File: config.mk
export PLATFORM = ihp-sg13g2
export DESIGN_NAME = srlatch_ctrl
export DESIGN_NICKNAME = d
export VERILOG_FILES = /design/src/rtl/srlatch_ctrl_pkg.sv /design/src/rtl/rr_arb2.sv /design/src/rtl/srlatch_ctrl.sv
export SDC_FILE = /design/constraint.sdc
export NUM_CORES = 1
export LEC_CHECK = 0
export BUFFER_PORTS_ARGS = -buffer_cell sg13g2_buf_2
export CAP_MARGIN = 15
export CORE_MARGIN = 17
export CORE_UTILIZATION = 34
export DETAILED_ROUTE_END_ITERATION = 6
export PLACE_DENSITY = 0.63
export SYNTH_ARGS = -nofsm -noshare
export SYNTH_HDL_FRONTEND = slang
export SYNTH_SLANG_ARGS = --single-unit
export TNS_END_PERCENT = 30
File: constraint.sdc
create_clock -name clk -period 1.3 [get_ports clk]
set_clock_uncertainty 0.1 [all_clocks]
set_input_delay 0.13 -clock clk [delete_from_list [all_inputs] [get_ports clk]]
set_output_delay 0.13 -clock clk [all_outputs]
set_load 0.03 [all_outputs]
File: src/rtl/srlatch_ctrl_pkg.sv
// Shared definitions for the SR latch controller.
//   state_t  : FSM state encoding (IDLE, PULSE, GAP, CHECK)
//   OP_SET   : requester op value that drives the latch set input
//   OP_RESET : requester op value that drives the latch reset input
package srlatch_ctrl_pkg;

  typedef enum logic [1:0] {
    ST_IDLE  = 2'd0,
    ST_PULSE = 2'd1,
    ST_GAP   = 2'd2,
    ST_CHECK = 2'd3
  } state_t;

  localparam logic OP_SET   = 1'b1;
  localparam logic OP_RESET = 1'b0;

endpackage

File: src/rtl/rr_arb2.sv
// Two-requester round-robin arbiter.
// Ports:
//   clk, rst : clock and asynchronous active-high reset
//   req[1:0] : request vector, bit 0 = A, bit 1 = B
//   advance  : a grant is being taken this cycle; priority moves on
//   gnt[1:0] : one-hot combinational grant (zero when no request)
// After reset requester A has priority. Priority only moves when a grant
// is actually taken, and it then favours the requester not just served.
module rr_arb2 (
  input  logic       clk,
  input  logic       rst,
  input  logic [1:0] req,
  input  logic       advance,
  output logic [1:0] gnt
);

  // 1: B wins a tie, 0: A wins a tie
  logic prio_b;

  always_comb begin
    gnt = 2'b00;
    if (req[0] && (!req[1] || !prio_b)) begin
      gnt = 2'b01;
    end else if (req[1]) begin
      gnt = 2'b10;
    end
  end

  always_ff @(posedge clk or posedge rst) begin
    if (rst) begin
      prio_b <= 1'b0;
    end else if (advance && (gnt != 2'b00)) begin
      // Serving A hands the next tie to B, and vice versa.
      prio_b <= gnt[0];
    end
  end

endmodule

File: src/rtl/srlatch_ctrl.sv
// Controller sharing one external NAND SR latch between two requesters.
// Each operation drives a fixed-width active-low pulse on s_n (set) or
// r_n (reset), waits a recovery gap with both inputs high, then compares
// the synchronised latch output against the requested value.
// Ports:
//   clk, rst           : clock and asynchronous active-high reset
//   req_a, op_a, gnt_a : requester A (level request, op 1=set, 1-cycle grant)
//   req_b, op_b, gnt_b : requester B
//   s_n, r_n           : active-low latch set / reset, never low together
//   q_in               : asynchronous latch Q feedback
//   q_exp              : expected latch state after the last completed op
//   busy               : high outside IDLE
//   done               : one-cycle pulse while in CHECK
//   mismatch           : latch disagreed with q_exp at the last CHECK
module srlatch_ctrl
  import srlatch_ctrl_pkg::*;
#(
  parameter int PULSE_W = 2,
  parameter int GAP_W   = 3,
  parameter int CNT_W   = 4
) (
  input  logic clk,
  input  logic rst,
  input  logic req_a,
  input  logic op_a,
  output logic gnt_a,
  input  logic req_b,
  input  logic op_b,
  output logic gnt_b,
  output logic s_n,
  output logic r_n,
  input  logic q_in,
  output logic q_exp,
  output logic busy,
  output logic done,
  output logic mismatch
);

  localparam logic [CNT_W-1:0] PULSE_LOAD = CNT_W'(PULSE_W - 1);
  localparam logic [CNT_W-1:0] GAP_LOAD   = CNT_W'(GAP_W - 1);

  state_t           state, state_d;
  logic [CNT_W-1:0] cnt, cnt_d;
  logic             op_r, op_r_d;
  logic             s_n_d, r_n_d;
  logic             gnt_a_d, gnt_b_d;
  logic             busy_d, done_d;
  logic             q_exp_d, mismatch_d;
  logic             sel_op;
  logic             q_meta, q_sync;
  logic [1:0]       arb_gnt;
  logic             in_idle;

  assign in_idle = (state == ST_IDLE);

  rr_arb2 u_arb (
    .clk     (clk),
    .rst     (rst),
    .req     ({req_b, req_a}),
    .advance (in_idle),
    .gnt     (arb_gnt)
  );

  // q_in is asynchronous to clk; only q_sync may be used by the logic.
  always_ff @(posedge clk or posedge rst) begin
    if (rst) begin
      q_meta <= 1'b0;
      q_sync <= 1'b0;
    end else begin
      q_meta <= q_in;
      q_sync <= q_meta;
    end
  end

  // NOTE: every signal is given a default before the case statement so no
  // path leaves one unassigned, which would otherwise infer a latch.
  always_comb begin
    state_d    = state;
    cnt_d      = cnt;
    op_r_d     = op_r;
    s_n_d      = 1'b1;
    r_n_d      = 1'b1;
    gnt_a_d    = 1'b0;
    gnt_b_d    = 1'b0;
    done_d     = 1'b0;
    q_exp_d    = q_exp;
    mismatch_d = mismatch;
    sel_op     = arb_gnt[0] ? op_a : op_b;

    unique case (state)
      ST_IDLE: begin
        if (arb_gnt != 2'b00) begin
          op_r_d  = sel_op;
          gnt_a_d = arb_gnt[0];
          gnt_b_d = arb_gnt[1];
          s_n_d   = (sel_op != OP_SET);
          r_n_d   = (sel_op == OP_SET);
          cnt_d   = PULSE_LOAD;
          state_d = ST_PULSE;
        end
      end
      ST_PULSE: begin
        if (cnt == '0) begin
          // Both inputs return high together; the defaults already do that.
          cnt_d   = GAP_LOAD;
          state_d = ST_GAP;
        end else begin
          s_n_d = (op_r != OP_SET);
          r_n_d = (op_r == OP_SET);
          cnt_d = cnt - 1'b1;
        end
      end
      ST_GAP: begin
        if (cnt == '0) begin
          // Result registers update on entry so they are valid alongside done.
          done_d     = 1'b1;
          q_exp_d    = op_r;
          mismatch_d = (q_sync != op_r);
          state_d    = ST_CHECK;
        end else begin
          cnt_d = cnt - 1'b1;
        end
      end
      ST_CHECK: begin
        state_d = ST_IDLE;
      end
      default: begin
        state_d = ST_IDLE;
      end
    endcase

    busy_d = (state_d != ST_IDLE);
  end

  // NOTE: state registers use non-blocking assignments so every flop samples
  // the pre-edge values regardless of statement order.
  always_ff @(posedge clk or posedge rst) begin
    if (rst) begin
      state    <= ST_IDLE;
      cnt      <= '0;
      op_r     <= OP_RESET;
      s_n      <= 1'b1;
      r_n      <= 1'b1;
      gnt_a    <= 1'b0;
      gnt_b    <= 1'b0;
      busy     <= 1'b0;
      done     <= 1'b0;
      q_exp    <= 1'b0;
      mismatch <= 1'b0;
    end else begin
      state    <= state_d;
      cnt      <= cnt_d;
      op_r     <= op_r_d;
      s_n      <= s_n_d;
      r_n      <= r_n_d;
      gnt_a    <= gnt_a_d;
      gnt_b    <= gnt_b_d;
      busy     <= busy_d;
      done     <= done_d;
      q_exp    <= q_exp_d;
      mismatch <= mismatch_d;
    end
  end

endmodule

==> implementation parameters, run 1 <==
Parameter                              Value

Run status
  Outcome    finished clean

STA
  Max-fanout violation count    0
  Maximum frequency from static timing analysis    approximately 1000 MHz
  Final setup violation count    0
  Max-slew headroom    88.4%
  Unrepaired setup endpoints after global routing    false
  Final min period    ~1.0 ns
  Slew at the pin closest to its max-slew limit    between 0.2 and 0.3 ns
  Final critical-path setup slack    0.283 ns
  Final critical-path share of the clock period    78.2%
  Count of endpoints failing hold in the final timing report    0
  Number of pins with negative max-slew slack in the final report    0
  Summed negative setup slack over all endpoints    0 ns

Clocking
  TritonCTS Buffers    5
  Maximum level of the CTS H-tree    2
  Root buffer cell    buf_2
  TritonCTS clock tree    built
  Clock latency of the later-clocked register in the worst-skew pair    0.19 ns
  Clock tree sinks    18
  Number of buffers between clock root and the deepest sink    2
  Worst-path clk slew    approximately 0.060 ns
  Setup fix buffers added after clock tree synthesis    0

Final layout
  Net count of the finished layout    ~120
  Ant. Diodes    0
  Number of standard cells in the layout, taps in and fillers out    108
  Most common cell after layout, fill and taps aside    buf_2
  Proportion of layout cells with a drive suffix above 1    19.4%
  Util after Layout    between 30% and 40%
  Most frequent cells in the layout    buf_2 (19), dfrbpq_1 (18), a21oi_1 (8), inv_1 (8), o21ai_1 (7)
  Area growth, synth to finish    12.5%
  Filler Cell Count    approximately 280

Setup path
  Destination of the worst register-to-register timing path    cnt[2]$_DFFE_PP0P_
  Type of the worst setup path    flip-flop to flip-flop
  Crit start category    flip-flop
  Required @ worst endpoint    between 1 and 1.5 ns
  Reg2reg setup slack    around 0.28 ns
  Beginning of the worst register-to-register path    state[1]$_DFF_PP0_
  Type of destination of the critical path    flip-flop
  Crit path DAT    0.97 ns
  Max Fanout on Critical Path    8
  Worst Reg-to-Reg Cells    4

Flow run
  Max-capacitance violation count    0

Detailed routing
  Drt drc    0
  Final antenna-violating net count    0
  Routed via count divided by cell count    ~6
  WL per Instance    roughly 22 um
  DRT Wirelength    2.42 mm
  Drt first-iter violations    40
  Detailed-routing iteration count for the pre-antenna-repair pass    4
  Overall via count from detail_route    647

Power and ir drop
  Maximum vdd drop    0.00603 V
  Portion of total power attributed to combinational logic    30.7%
  Reg power frac    58.4%
  Power spent charging and discharging nets    roughly 0.54 mW
  Static power due to leakage    about 160 nW
  Cell internal pwr    1.31 mW
  Net switching share of the total power    29.3%
  Power per standard cell area    between 1000 and 1500 nW/um^2
  Relative contribution of the clock network to total power    between 10% and 20%

Yosys
  Mean area per synthesized cell    18.0 um^2
  Synth warn    1
  Gate count after technology mapping    84
  Register area share after synthesis    approximately 58%
  Number of distinct library cell variants in the gate-level netlist after synthesis    23
  Seq cells post-synth    18
  Synth Cell Area    around 1500 um^2
  Top cells by area in the synthesized netlist    dfrbpq_1 (58%), a21oi_1 (4.8%), o21ai_1 (4.2%)
  Synthesized Nets    91
  Synth area leader    dfrbpq_1
  Portion of synthesized cell area occupied by the leading cell type    58.4%

Placement
  IO buf count    14
  Worst slack, placed    between 0.3 and 0.4 ns
  Final GP Congestion    between 0.5 and 0.6
  Cell total after placement    100
  Post-DP HPWL    approximately 1.9 mm

Min path
  Worst hold path class    primary input to flip-flop
  Hold path cells    3
  Destination of the worst hold path    gnt_a$_DFF_PP0_
  Startpoint of the tightest hold check path    req_a

Floorplanning
  Die height    a little over 100 um
  Well tap count    0
  Placeable Area    approximately 4300 um^2
  Number of rows created at floorplan    17
  Area of the die    slightly above 10000 um^2
  I/O pins    15
  Die X-Extent    between 100 and 150 um
  Starting utilization of the core area    35.5%

Global routing
  First-pass GRT wire length    4.04 mm
  Antenna violations before repair    0
  Maximum number of pins on one net before global-route repair    9
  Via count of the first global-routing pass    680
  Total grt overflow    0
  Total GRT Usage    around 3.8%
layer usage:
layer	vias to the layer above	global-route usage, %	wire length [um]
Metal4	0	0	21
Metal1	347	-	-
Metal2	293	9.42	1300
Metal3	7	6.16	1100
Metal5	-	0	0
stage by stage:
stage	area [um^2]	hold slack (ns)	total power [mW]
floorplan	1510	0.0622	1.53
global placement	1630	0.0854	1.64
detailed placement	1630	0.0966	1.66
CTS	1700	0.0473	1.87
global route	1700	0.0630	1.97
finish	1700	0.0558	1.85
power by group through the flow:
stage	Combinational, mW	Sequential, mW	Clock [mW]
global route	0.642	1.10	0.226
floorplan	0.416	1.12	0
CTS	0.577	1.08	0.208
detailed placement	0.568	1.09	0
finish	0.568	1.08	0.200
global placement	0.556	1.09	0
synthesized netlist by cell type:
| cell | count |
|---|---|
| a22oi_1 | 4 |
| and3_1 | 1 |
| buf_8 | 1 |
| buf_4 | 1 |
| xnor2_1 | 1 |
| buf_2 | 1 |
| inv_1 | 6 |
| nand2b_2 | 1 |
| nor3_1 | 4 |
| nand2b_1 | 4 |
| nor4_1 | 1 |
| or2_1 | 1 |
| nor4_2 | 1 |
| nor2b_1 | 3 |
| and2_1 | 4 |
| nor2_1 | 6 |
| mux2_1 | 1 |
| nand2_1 | 6 |
| o21ai_1 | 7 |
| nand3_1 | 2 |
| a21oi_1 | 8 |
| dfrbpq_1 | 18 |
| a21o_1 | 2 |
flip-flops by register name, summed over array words and instances, names as in the netlist:
signal / count
r_n: 1
q_exp: 1
gnt_a: 1
busy: 1
q_sync: 1
gnt_b: 1
cnt: 4
state: 2
u_arb.prio_b: 1
mismatch: 1
q_meta: 1
op_r: 1
s_n: 1
done: 1
worst max path at each step:
stage | start | endpoint | cells past startpoint
2_1_floorplan | cnt[0]$_DFFE_PP0P_ | q_exp$_DFFE_PP0P_ | 4
3_3_place_gp | state[1]$_DFF_PP0_ | cnt[2]$_DFFE_PP0P_ | 4
3_5_place_dp | state[0]$_DFF_PP0_ | cnt[2]$_DFFE_PP0P_ | 4
4_1_cts | state[1]$_DFF_PP0_ | cnt[2]$_DFFE_PP0P_ | 4
5_1_grt | state[1]$_DFF_PP0_ | cnt[2]$_DFFE_PP0P_ | 4
6_report | state[1]$_DFF_PP0_ | cnt[2]$_DFFE_PP0P_ | 4
worst max-delay path, stage by stage (launching register included):
cell,delay [ns]
dfrbpq_1,0.27
buf_1,0.15
nor2b_1,0.17
o21ai_1,0.11
o21ai_1,0.09
final cells by class:
class                      instances  area, um^2  area share, %
multi-input combinational         57         548           32.3
timing repair buffer              20         180           10.6
clock inverter                     2        10.9          0.641
clock buffer                       5        45.4           2.67
sequential                        18         882           51.9
inverter                           6        32.7           1.92
timing repair:
item	4_1_cts	5_1_grt
endpoints found under the hold margin	1	0
resized for setup	0	0
hold buffers	1	0
kinds of logic after synthesis:
| logic type | count (synthesis) | share of synthesized area (%) |
|---|---|---|
| AO/OA/AOI/OAI | 21 | 13.6 |
| XOR/XNOR | 1 | 0.962 |
| buffers and inverters | 9 | 5.29 |
| flip-flops | 18 | 58.4 |
| multiplexers | 1 | 1.20 |
| AND/OR/NAND/NOR | 34 | 20.6 |
No activity file was read; power rests on OpenSTA's default activity.
==> inputs of run 2 (changes only) <==
--- a/config.mk
+++ b/config.mk
@@ -5,12 +5,13 @@
 export SDC_FILE = /design/constraint.sdc
 export NUM_CORES = 1
 export LEC_CHECK = 0
+export ABC_AREA = 1
 export BUFFER_PORTS_ARGS = -buffer_cell sg13g2_buf_2
 export CAP_MARGIN = 15
 export CORE_MARGIN = 17
 export CORE_UTILIZATION = 34
 export DETAILED_ROUTE_END_ITERATION = 6
-export PLACE_DENSITY = 0.63
+export PLACE_DENSITY = 0.65
 export SYNTH_ARGS = -nofsm -noshare
 export SYNTH_HDL_FRONTEND = slang
 export SYNTH_SLANG_ARGS = --single-unit
==> constraint.sdc (replaced) <==
create_clock -name clk -period 0.9 [get_ports clk]
set_clock_uncertainty 0.1 [all_clocks]
set_input_delay 0.09 -clock clk [delete_from_list [all_inputs] [get_ports clk]]
set_output_delay 0.09 -clock clk [all_outputs]
set_load 0.03 [all_outputs]
==> run 2 against run 1 <==
The flow now finishes with violations (negative setup slack). Wire length shrank 5.3%. Combinational power grew 61%. Clock-buffer cell count stayed put. Critical path type unchanged. Largest power group unchanged. Highest routed layer unchanged.
==> implementation parameters, run 2 <==
Parameter                              Value

Run status
  Outcome    finished, violations left
  Violated checks    negative setup slack

Detailed routing
  WL Metal2    between 1 and 1.5 mm
  Detailed-routing iteration count for the pre-antenna-repair pass    4
  WL per Instance    18.8 um
  Overall via count from detail_route    between 600 and 700
  Wire length on Metal4    roughly 34 um
  Drt first-iter violations    35
  Metal3 Routed Length    907 um
  DRT Wirelength    about 2.3 mm
  Final antenna-violating net count    0
  Routed via count divided by cell count    approximately 5
  Drt drc    0

STA
  Unrepaired setup endpoints after global routing    true
  Slew at the pin closest to its max-slew limit    about 0.15 ns
  Final critical-path share of the clock period    103%
  Max-fanout violation count    0
  Final critical-path setup slack    -0.0280 ns
  Number of pins with negative max-slew slack in the final report    0
  Count of endpoints failing hold in the final timing report    0
  Final min period    a little over 0.9 ns
  Final setup violation count    5
  Max-slew headroom    a little over nine tenths
  Maximum frequency from static timing analysis    approximately 1100 MHz

Yosys
  Portion of synthesized cell area occupied by the leading cell type    about 62%
  Number of distinct library cell variants in the gate-level netlist after synthesis    15
  Synth warn    1
  Compound-Gate Fraction of Synth Area    7.82%
  Seq cells post-synth    18
  Gate count after technology mapping    84
  Simple-gate area share of the yosys netlist    around a fifth
  Synth Flop Type    dfrbpq_1
  Most common library cells after synthesis    dfrbpq_1 (18), nand2_1 (16), inv_1 (15), nor2_1 (9), a21oi_1 (6)
  Top cells by area in the synthesized netlist    dfrbpq_1 (62%), nand2_1 (8.2%), inv_1 (5.8%)
  Synthesized Nets    91
  Xor/xnor cell area share of the yosys netlist    roughly 3.1%
  Main combinational cell family by area after synthesis    simple AND/OR/NAND/NOR gates
  Synth area leader    dfrbpq_1
  Mean area per synthesized cell    16.8 um^2
  Most instantiated library cell after synthesis    dfrbpq_1
  Synth Cell Area    about 1400 um^2
  Register area share after synthesis    62.3%
  Share of synthesized area spent on multiplexers    0%

Placement
  Area of placed instances    roughly 1600 um^2
  Worst slack, placed    -0.0295 ns
  Final GP Congestion    between 0.4 and 0.5
  IO buf count    14
  Post-DP HPWL    1.61 mm

Clocking
  TritonCTS Buffers    5
  Number of buffers between clock root and the deepest sink    2
  Root buffer cell    buf_2
  Maximum level of the CTS H-tree    2
  Worst-path clk slew    0.06 ns
  Clock tree sinks    18
  Clock latency of the later-clocked register in the worst-skew pair    0.19 ns
  TritonCTS clock tree    built

Setup path
  Type of the worst setup path    flip-flop to flip-flop
  Type of destination of the critical path    flip-flop
  Crit path DAT    approximately 0.89 ns
  Required @ worst endpoint    ~0.87 ns
  Max Fanout on Critical Path    4
  Crit start category    flip-flop

Final layout
  Net count of the finished layout    between 100 and 150
  Ant. Diodes    0
  Most frequent cells in the layout    buf_2 (20), dfrbpq_1 (17), inv_1 (16), nand2_1 (13), buf_1 (12)
  Largest registers in the final layout    cnt: 4 flops, state: 2 flops
  Most common cell after layout, fill and taps aside    buf_2
  Register containing the most flip-flops in the final layout    cnt
  Proportion of layout cells with a drive suffix above 1    slightly below 30%
  Filler Cell Count    245
  Finished Cell Area    around 1800 um^2
  Flip-flop count of the largest register after layout    4
  Area growth, synth to finish    26.7%

Global routing
  Total GRT Usage    3.77%
  Total grt overflow    0
  First-pass GRT wire length    between 3 and 4 mm
  Antenna violations before repair    0
  Via count of the first global-routing pass    between 600 and 700
  Maximum number of pins on one net before global-route repair    9

Power and ir drop
  Maximum vdd drop    around 0.011 V
  Power per standard cell area    ~1500 nW/um^2
  Static power due to leakage    135 nW

Floorplanning
  Starting utilization of the core area    between 30% and 40%
  Well tap count    0
  Die height    around 99 um
  Area of the die    a little under 10000 um^2
  Number of rows created at floorplan    16
  I/O pins    15
  Placeable Area    a little under 4000 um^2
  Die X-Extent    ~99 um

Min path
  Worst hold path class    primary input to flip-flop

Flow run
  Max-capacitance violation count    0
[run 2: cell count changes after synthesis, sizes merged, moves of 3 or more]
cell    previous run  this run
nand2              6        17
inv                6        16
nor2               6        11
o21ai              7         2
a22oi              4         0
and2               4         0
buf                3         0
nand2b             5         2
nor2b              3         0
nor3               4         1
[run 2: power breakdown]
| group | total [mW] | switching, mW | internal (mW) |
|---|---|---|---|
| Sequential | 1.52 | 0.0826 | 1.44 |
| Combinational | 0.917 | 0.529 | 0.388 |
| Clock | 0.295 | 0.178 | 0.117 |
[run 2: worst max-delay path: stages (launching register included)]
cell      delay, ns
dfrbpq_1       0.19
nor2_2         0.07
nand3_1        0.09
buf_4          0.11
nor2_2         0.10
inv_2          0.06
o21ai_1        0.08
[run 2: cell families after synthesis]
| family | Yosys count |
|---|---|
| simple gates | 36 |
| flops | 18 |
| buf+inv | 16 |
| compound gates | 11 |
| xor+xnor | 3 |
[run 2: routing by layer]
metal	global-route usage, %	vias up	share of wire, %
Metal5	0	-	0
Metal4	0	0	1.5
Metal3	5.28	8	40
Metal2	10.5	252	59
Metal1	-	347	-
[run 2: cell type report]
class / count / area [um^2] / area share, %
clock buffer: 5 / 45.4 / 2.53
clock inverter: 2 / 10.9 / 0.607
inverter: 16 / 90.7 / 5.06
multi-input combinational: 50 / 477 / 26.6
sequential: 18 / 884 / 49.3
timing repair buffer: 31 / 285 / 15.9
[run 2: path summary, 6_finish.rpt]
path | startpoint | to | slack (ns) | cells after the start
setup / recovery | cnt[0]$_DFFE_PP0P_ | mismatch$_DFFE_PP0P_ | -0.03 | 6
hold / removal | op_a | r_n$_DFF_PP1_ | 0.03 | 4
setup reg to reg | cnt[0]$_DFFE_PP0P_ | mismatch$_DFFE_PP0P_ | -0.03 | 6
hold reg to reg | q_meta$_DFF_PP0_ | q_sync$_DFF_PP0_ | 0.10 | 0
max in group asynchronous | rst | mismatch$_DFFE_PP0P_ | 0.41 | 3
min in group asynchronous | rst | state[0]$_DFF_PP0_ | 0.11 | 2
[run 2: timing repair]
action                                  4_1_cts  5_1_grt
endpoints found under the hold margin         2        0
pin swaps                                     2        1
resized for setup                             2        8
endpoints found under the setup margin        8       13
setup buffers                                 4        1
hold buffers                                  2        0
[run 2: metrics by stage]
step           setup TNS, ns  hold slack [ns]  power [mW]  instances  util [%]
6_report             -0.0659           0.0319        2.74        122      46.4
3_3_place_gp               0           0.0820        2.32        108      42.1
4_1_cts              -0.0342           0.0218        2.70        121      45.5
2_1_floorplan              0           0.0222        2.06         84         -
5_1_grt               -0.619           0.0343        2.91        122      46.4
3_5_place_dp          -0.114           0.0810        2.34        108      42.1
==> inputs of run 3 (changes only) <==
--- a/config.mk
+++ b/config.mk
@@ -12,6 +12,7 @@
 export CORE_UTILIZATION = 34
 export DETAILED_ROUTE_END_ITERATION = 6
 export PLACE_DENSITY = 0.65
+export RECOVER_POWER = 25
 export SYNTH_ARGS = -nofsm -noshare
 export SYNTH_HDL_FRONTEND = slang
 export SYNTH_SLANG_ARGS = --single-unit
==> run 3 against run 2 <==
The flow still finishes with violations (negative setup slack). Combinational power decreased by 0.4%. Sequential power barely moved. Largest power group unchanged. Clock-buffer cell count stayed put. Hold slack is essentially flat. First-iteration DRC count increased by 17%. Non-clock buffer count unchanged. Sequential share of layout area is 0.20 points higher.
==> implementation parameters, run 3 (synthesized netlist as in run 2, its figures left out) <==
Parameter                              Value

Run status
  Outcome    finished, violations left
  Violated checks    negative setup slack

Global routing
  First-pass GRT wire length    roughly 3.7 mm
  Maximum number of pins on one net before global-route repair    9
  Antenna violations before repair    0
  Via count of the first global-routing pass    ~640
  Total grt overflow    0
  Total GRT Usage    about 3.8%

Power and ir drop
  Total power consumption of the routed design    between 2 and 3 mW
  Cell internal pwr    1.95 mW
  Maximum vdd drop    between 0.01 and 0.015 V
  Power spent charging and discharging nets    approximately 0.8 mW
  Power per standard cell area    1530 nW/um^2
  Reg power frac    a little under three fifths
  Portion of total power attributed to combinational logic    around 33%
  Net switching share of the total power    about 29%
  Relative contribution of the clock network to total power    about 11%
  Static power due to leakage    135 nW

Final layout
  Largest registers in the final layout    cnt: 4 flops, state: 2 flops
  Ant. Diodes    0
  Flip-flop count of the largest register after layout    4
  Most frequent cells in the layout    buf_2 (20), dfrbpq_1 (17), inv_1 (16), nand2_1 (13), buf_1 (13)
  Register containing the most flip-flops in the final layout    cnt
  Net count of the finished layout    129
  Proportion of layout cells with a drive suffix above 1    28.7%
  Most common cell after layout, fill and taps aside    buf_2
  Area growth, synth to finish    26.2%

STA
  Max-fanout violation count    0
  Final setup violation count    5
  Max-slew headroom    between 90 and 100%
  Number of pins with negative max-slew slack in the final report    0
  Unrepaired setup endpoints after global routing    true
  Count of endpoints failing hold in the final timing report    0
  Final min period    between 0.9 and 1 ns
  Final critical-path share of the clock period    103%
  Hold Slack    approximately 0.031 ns
  Final critical-path setup slack    -0.0308 ns
  Maximum frequency from static timing analysis    approximately 1100 MHz
  Slew at the pin closest to its max-slew limit    0.223 ns

Setup path
  CP max stage cell    dfrbpq_1
  Worst Reg-to-Reg Cells    6
  Critical path, cell by cell    nor2_2 > nand3_1 > buf_4 > nor2_2 > inv_2 > o21ai_1
  Required @ worst endpoint    0.86 ns
  Type of destination of the critical path    flip-flop
  Reg2reg setup slack    -0.03 ns
  Type of the worst setup path    flip-flop to flip-flop
  Termination of the worst setup path    mismatch$_DFFE_PP0P_
  Cell with the most instances on the worst path    nor2_2
  Beginning of the worst register-to-register path    cnt[0]$_DFFE_PP0P_
  Destination of the worst register-to-register timing path    mismatch$_DFFE_PP0P_
  Crit start category    flip-flop
  Largest stage delay on the critical path    roughly 0.19 ns
  Max Fanout on Critical Path    4
  Source of the critical timing path    cnt[0]$_DFFE_PP0P_
  Crit path DAT    about 0.89 ns

Placement
  IO buf count    14
  Worst slack, placed    -0.0295 ns
  Final GP Congestion    roughly 0.46
  Post-DP HPWL    approximately 1.6 mm

Clocking
  Worst-path clk slew    0.06 ns
  Number of buffers between clock root and the deepest sink    2
  Maximum level of the CTS H-tree    2
  TritonCTS Buffers    5
  Root buffer cell    buf_2
  Clock latency of the later-clocked register in the worst-skew pair    0.19 ns
  Clock tree sinks    18
  TritonCTS clock tree    built

Floorplanning
  Number of rows created at floorplan    16
  Area of the die    9710 um^2
  I/O pins    15
  Starting utilization of the core area    36.7%
  Die X-Extent    about 100 um
  Well tap count    0
  Die height    around 99 um
  Placeable Area    roughly 3900 um^2

Min path
  Worst hold path class    primary input to flip-flop

Flow run
  Max-capacitance violation count    0

Detailed routing
  Final antenna-violating net count    0
  Routed via count divided by cell count    about 5.0
  WL per Instance    between 15 and 20 um
  Drt drc    0
  WL Metal2    roughly 1.3 mm
  Drt first-iter violations    approximately 40
  Overall via count from detail_route    between 600 and 700
  Wire length on Metal4    between 40 and 50 um
  Metal3 Routed Length    883 um
  Detailed-routing iteration count for the pre-antenna-repair pass    4
  DRT Wirelength    approximately 2.3 mm
==> run 3: cell count changes in the layout (fill, tap and decap cells not counted) <==
cell   before  now
buf_4       2    1
buf_1      12   13
==> run 3: worst max-delay path: cells and delay by family (launching register included) <==
family                 cells  cell delay [ns]
AND/OR/NAND/NOR            3             0.26
flip-flops                 1             0.19
buffers and inverters      2             0.17
AO/OA/AOI/OAI              1             0.08
==> run 3: layer usage <==
metal / vias up / global-route usage, % / share of wire (%)
Metal5: - / 0 / 0
Metal4: 0 / 0 / 2.0
Metal3: 13 / 5.28 / 39
Metal2: 246 / 10.5 / 59
Metal1: 347 / - / -
==> run 3: area by class of cell <==
class | count | area, um^2
Fill cell | 246 | 2080
Sequential cell | 18 | 884
Multi-Input combinational cell | 50 | 477
Timing Repair Buffer | 31 | 278
Inverter | 16 | 90.7
Clock buffer | 5 | 45.4
Clock inverter | 2 | 10.9
==> run 3: how the worst min path moves through the flow <==
stage               from  cells after the start               end  slack [ns]
CTS                 op_a                      4     r_n$_DFF_PP1_        0.02
global route        op_a                      4     r_n$_DFF_PP1_        0.03
floorplan           q_in                      0  q_meta$_DFF_PP0_        0.02
detailed placement  q_in                      1  q_meta$_DFF_PP0_        0.08
global placement    q_in                      1  q_meta$_DFF_PP0_        0.08
finish              op_a                      4     r_n$_DFF_PP1_        0.03
==> run 3: repair_timing <==
| action | 4_1_cts | 5_1_grt |
|---|---|---|
| setup buffers | 4 | 1 |
| pin swaps | 2 | 1 |
| gates resized for setup | 2 | 8 |
| endpoints found under the setup margin | 8 | 13 |
| hold endpoints to repair | 2 | 0 |
| hold buffers | 2 | 0 |
==> run 3: stage by stage <==
step / cell area (um^2) / TNS (ns) / utilization [%] / std cells
2_1_floorplan: 1420 / 0 / - / 84
3_3_place_gp: 1620 / 0 / 42.1 / 108
3_5_place_dp: 1620 / -0.114 / 42.1 / 108
4_1_cts: 1760 / -0.0342 / 45.5 / 121
5_1_grt: 1790 / -0.619 / 46.2 / 122
6_report: 1790 / -0.0788 / 46.2 / 122
==> run 3: power by group through the flow <==
stage	Combinational, mW	Sequential, mW	Clock, mW
2_1_floorplan	0.455	1.61	0
3_3_place_gp	0.787	1.53	0
3_5_place_dp	0.801	1.54	0
4_1_cts	0.868	1.52	0.309
5_1_grt	1.02	1.54	0.345
6_report	0.913	1.52	0.296
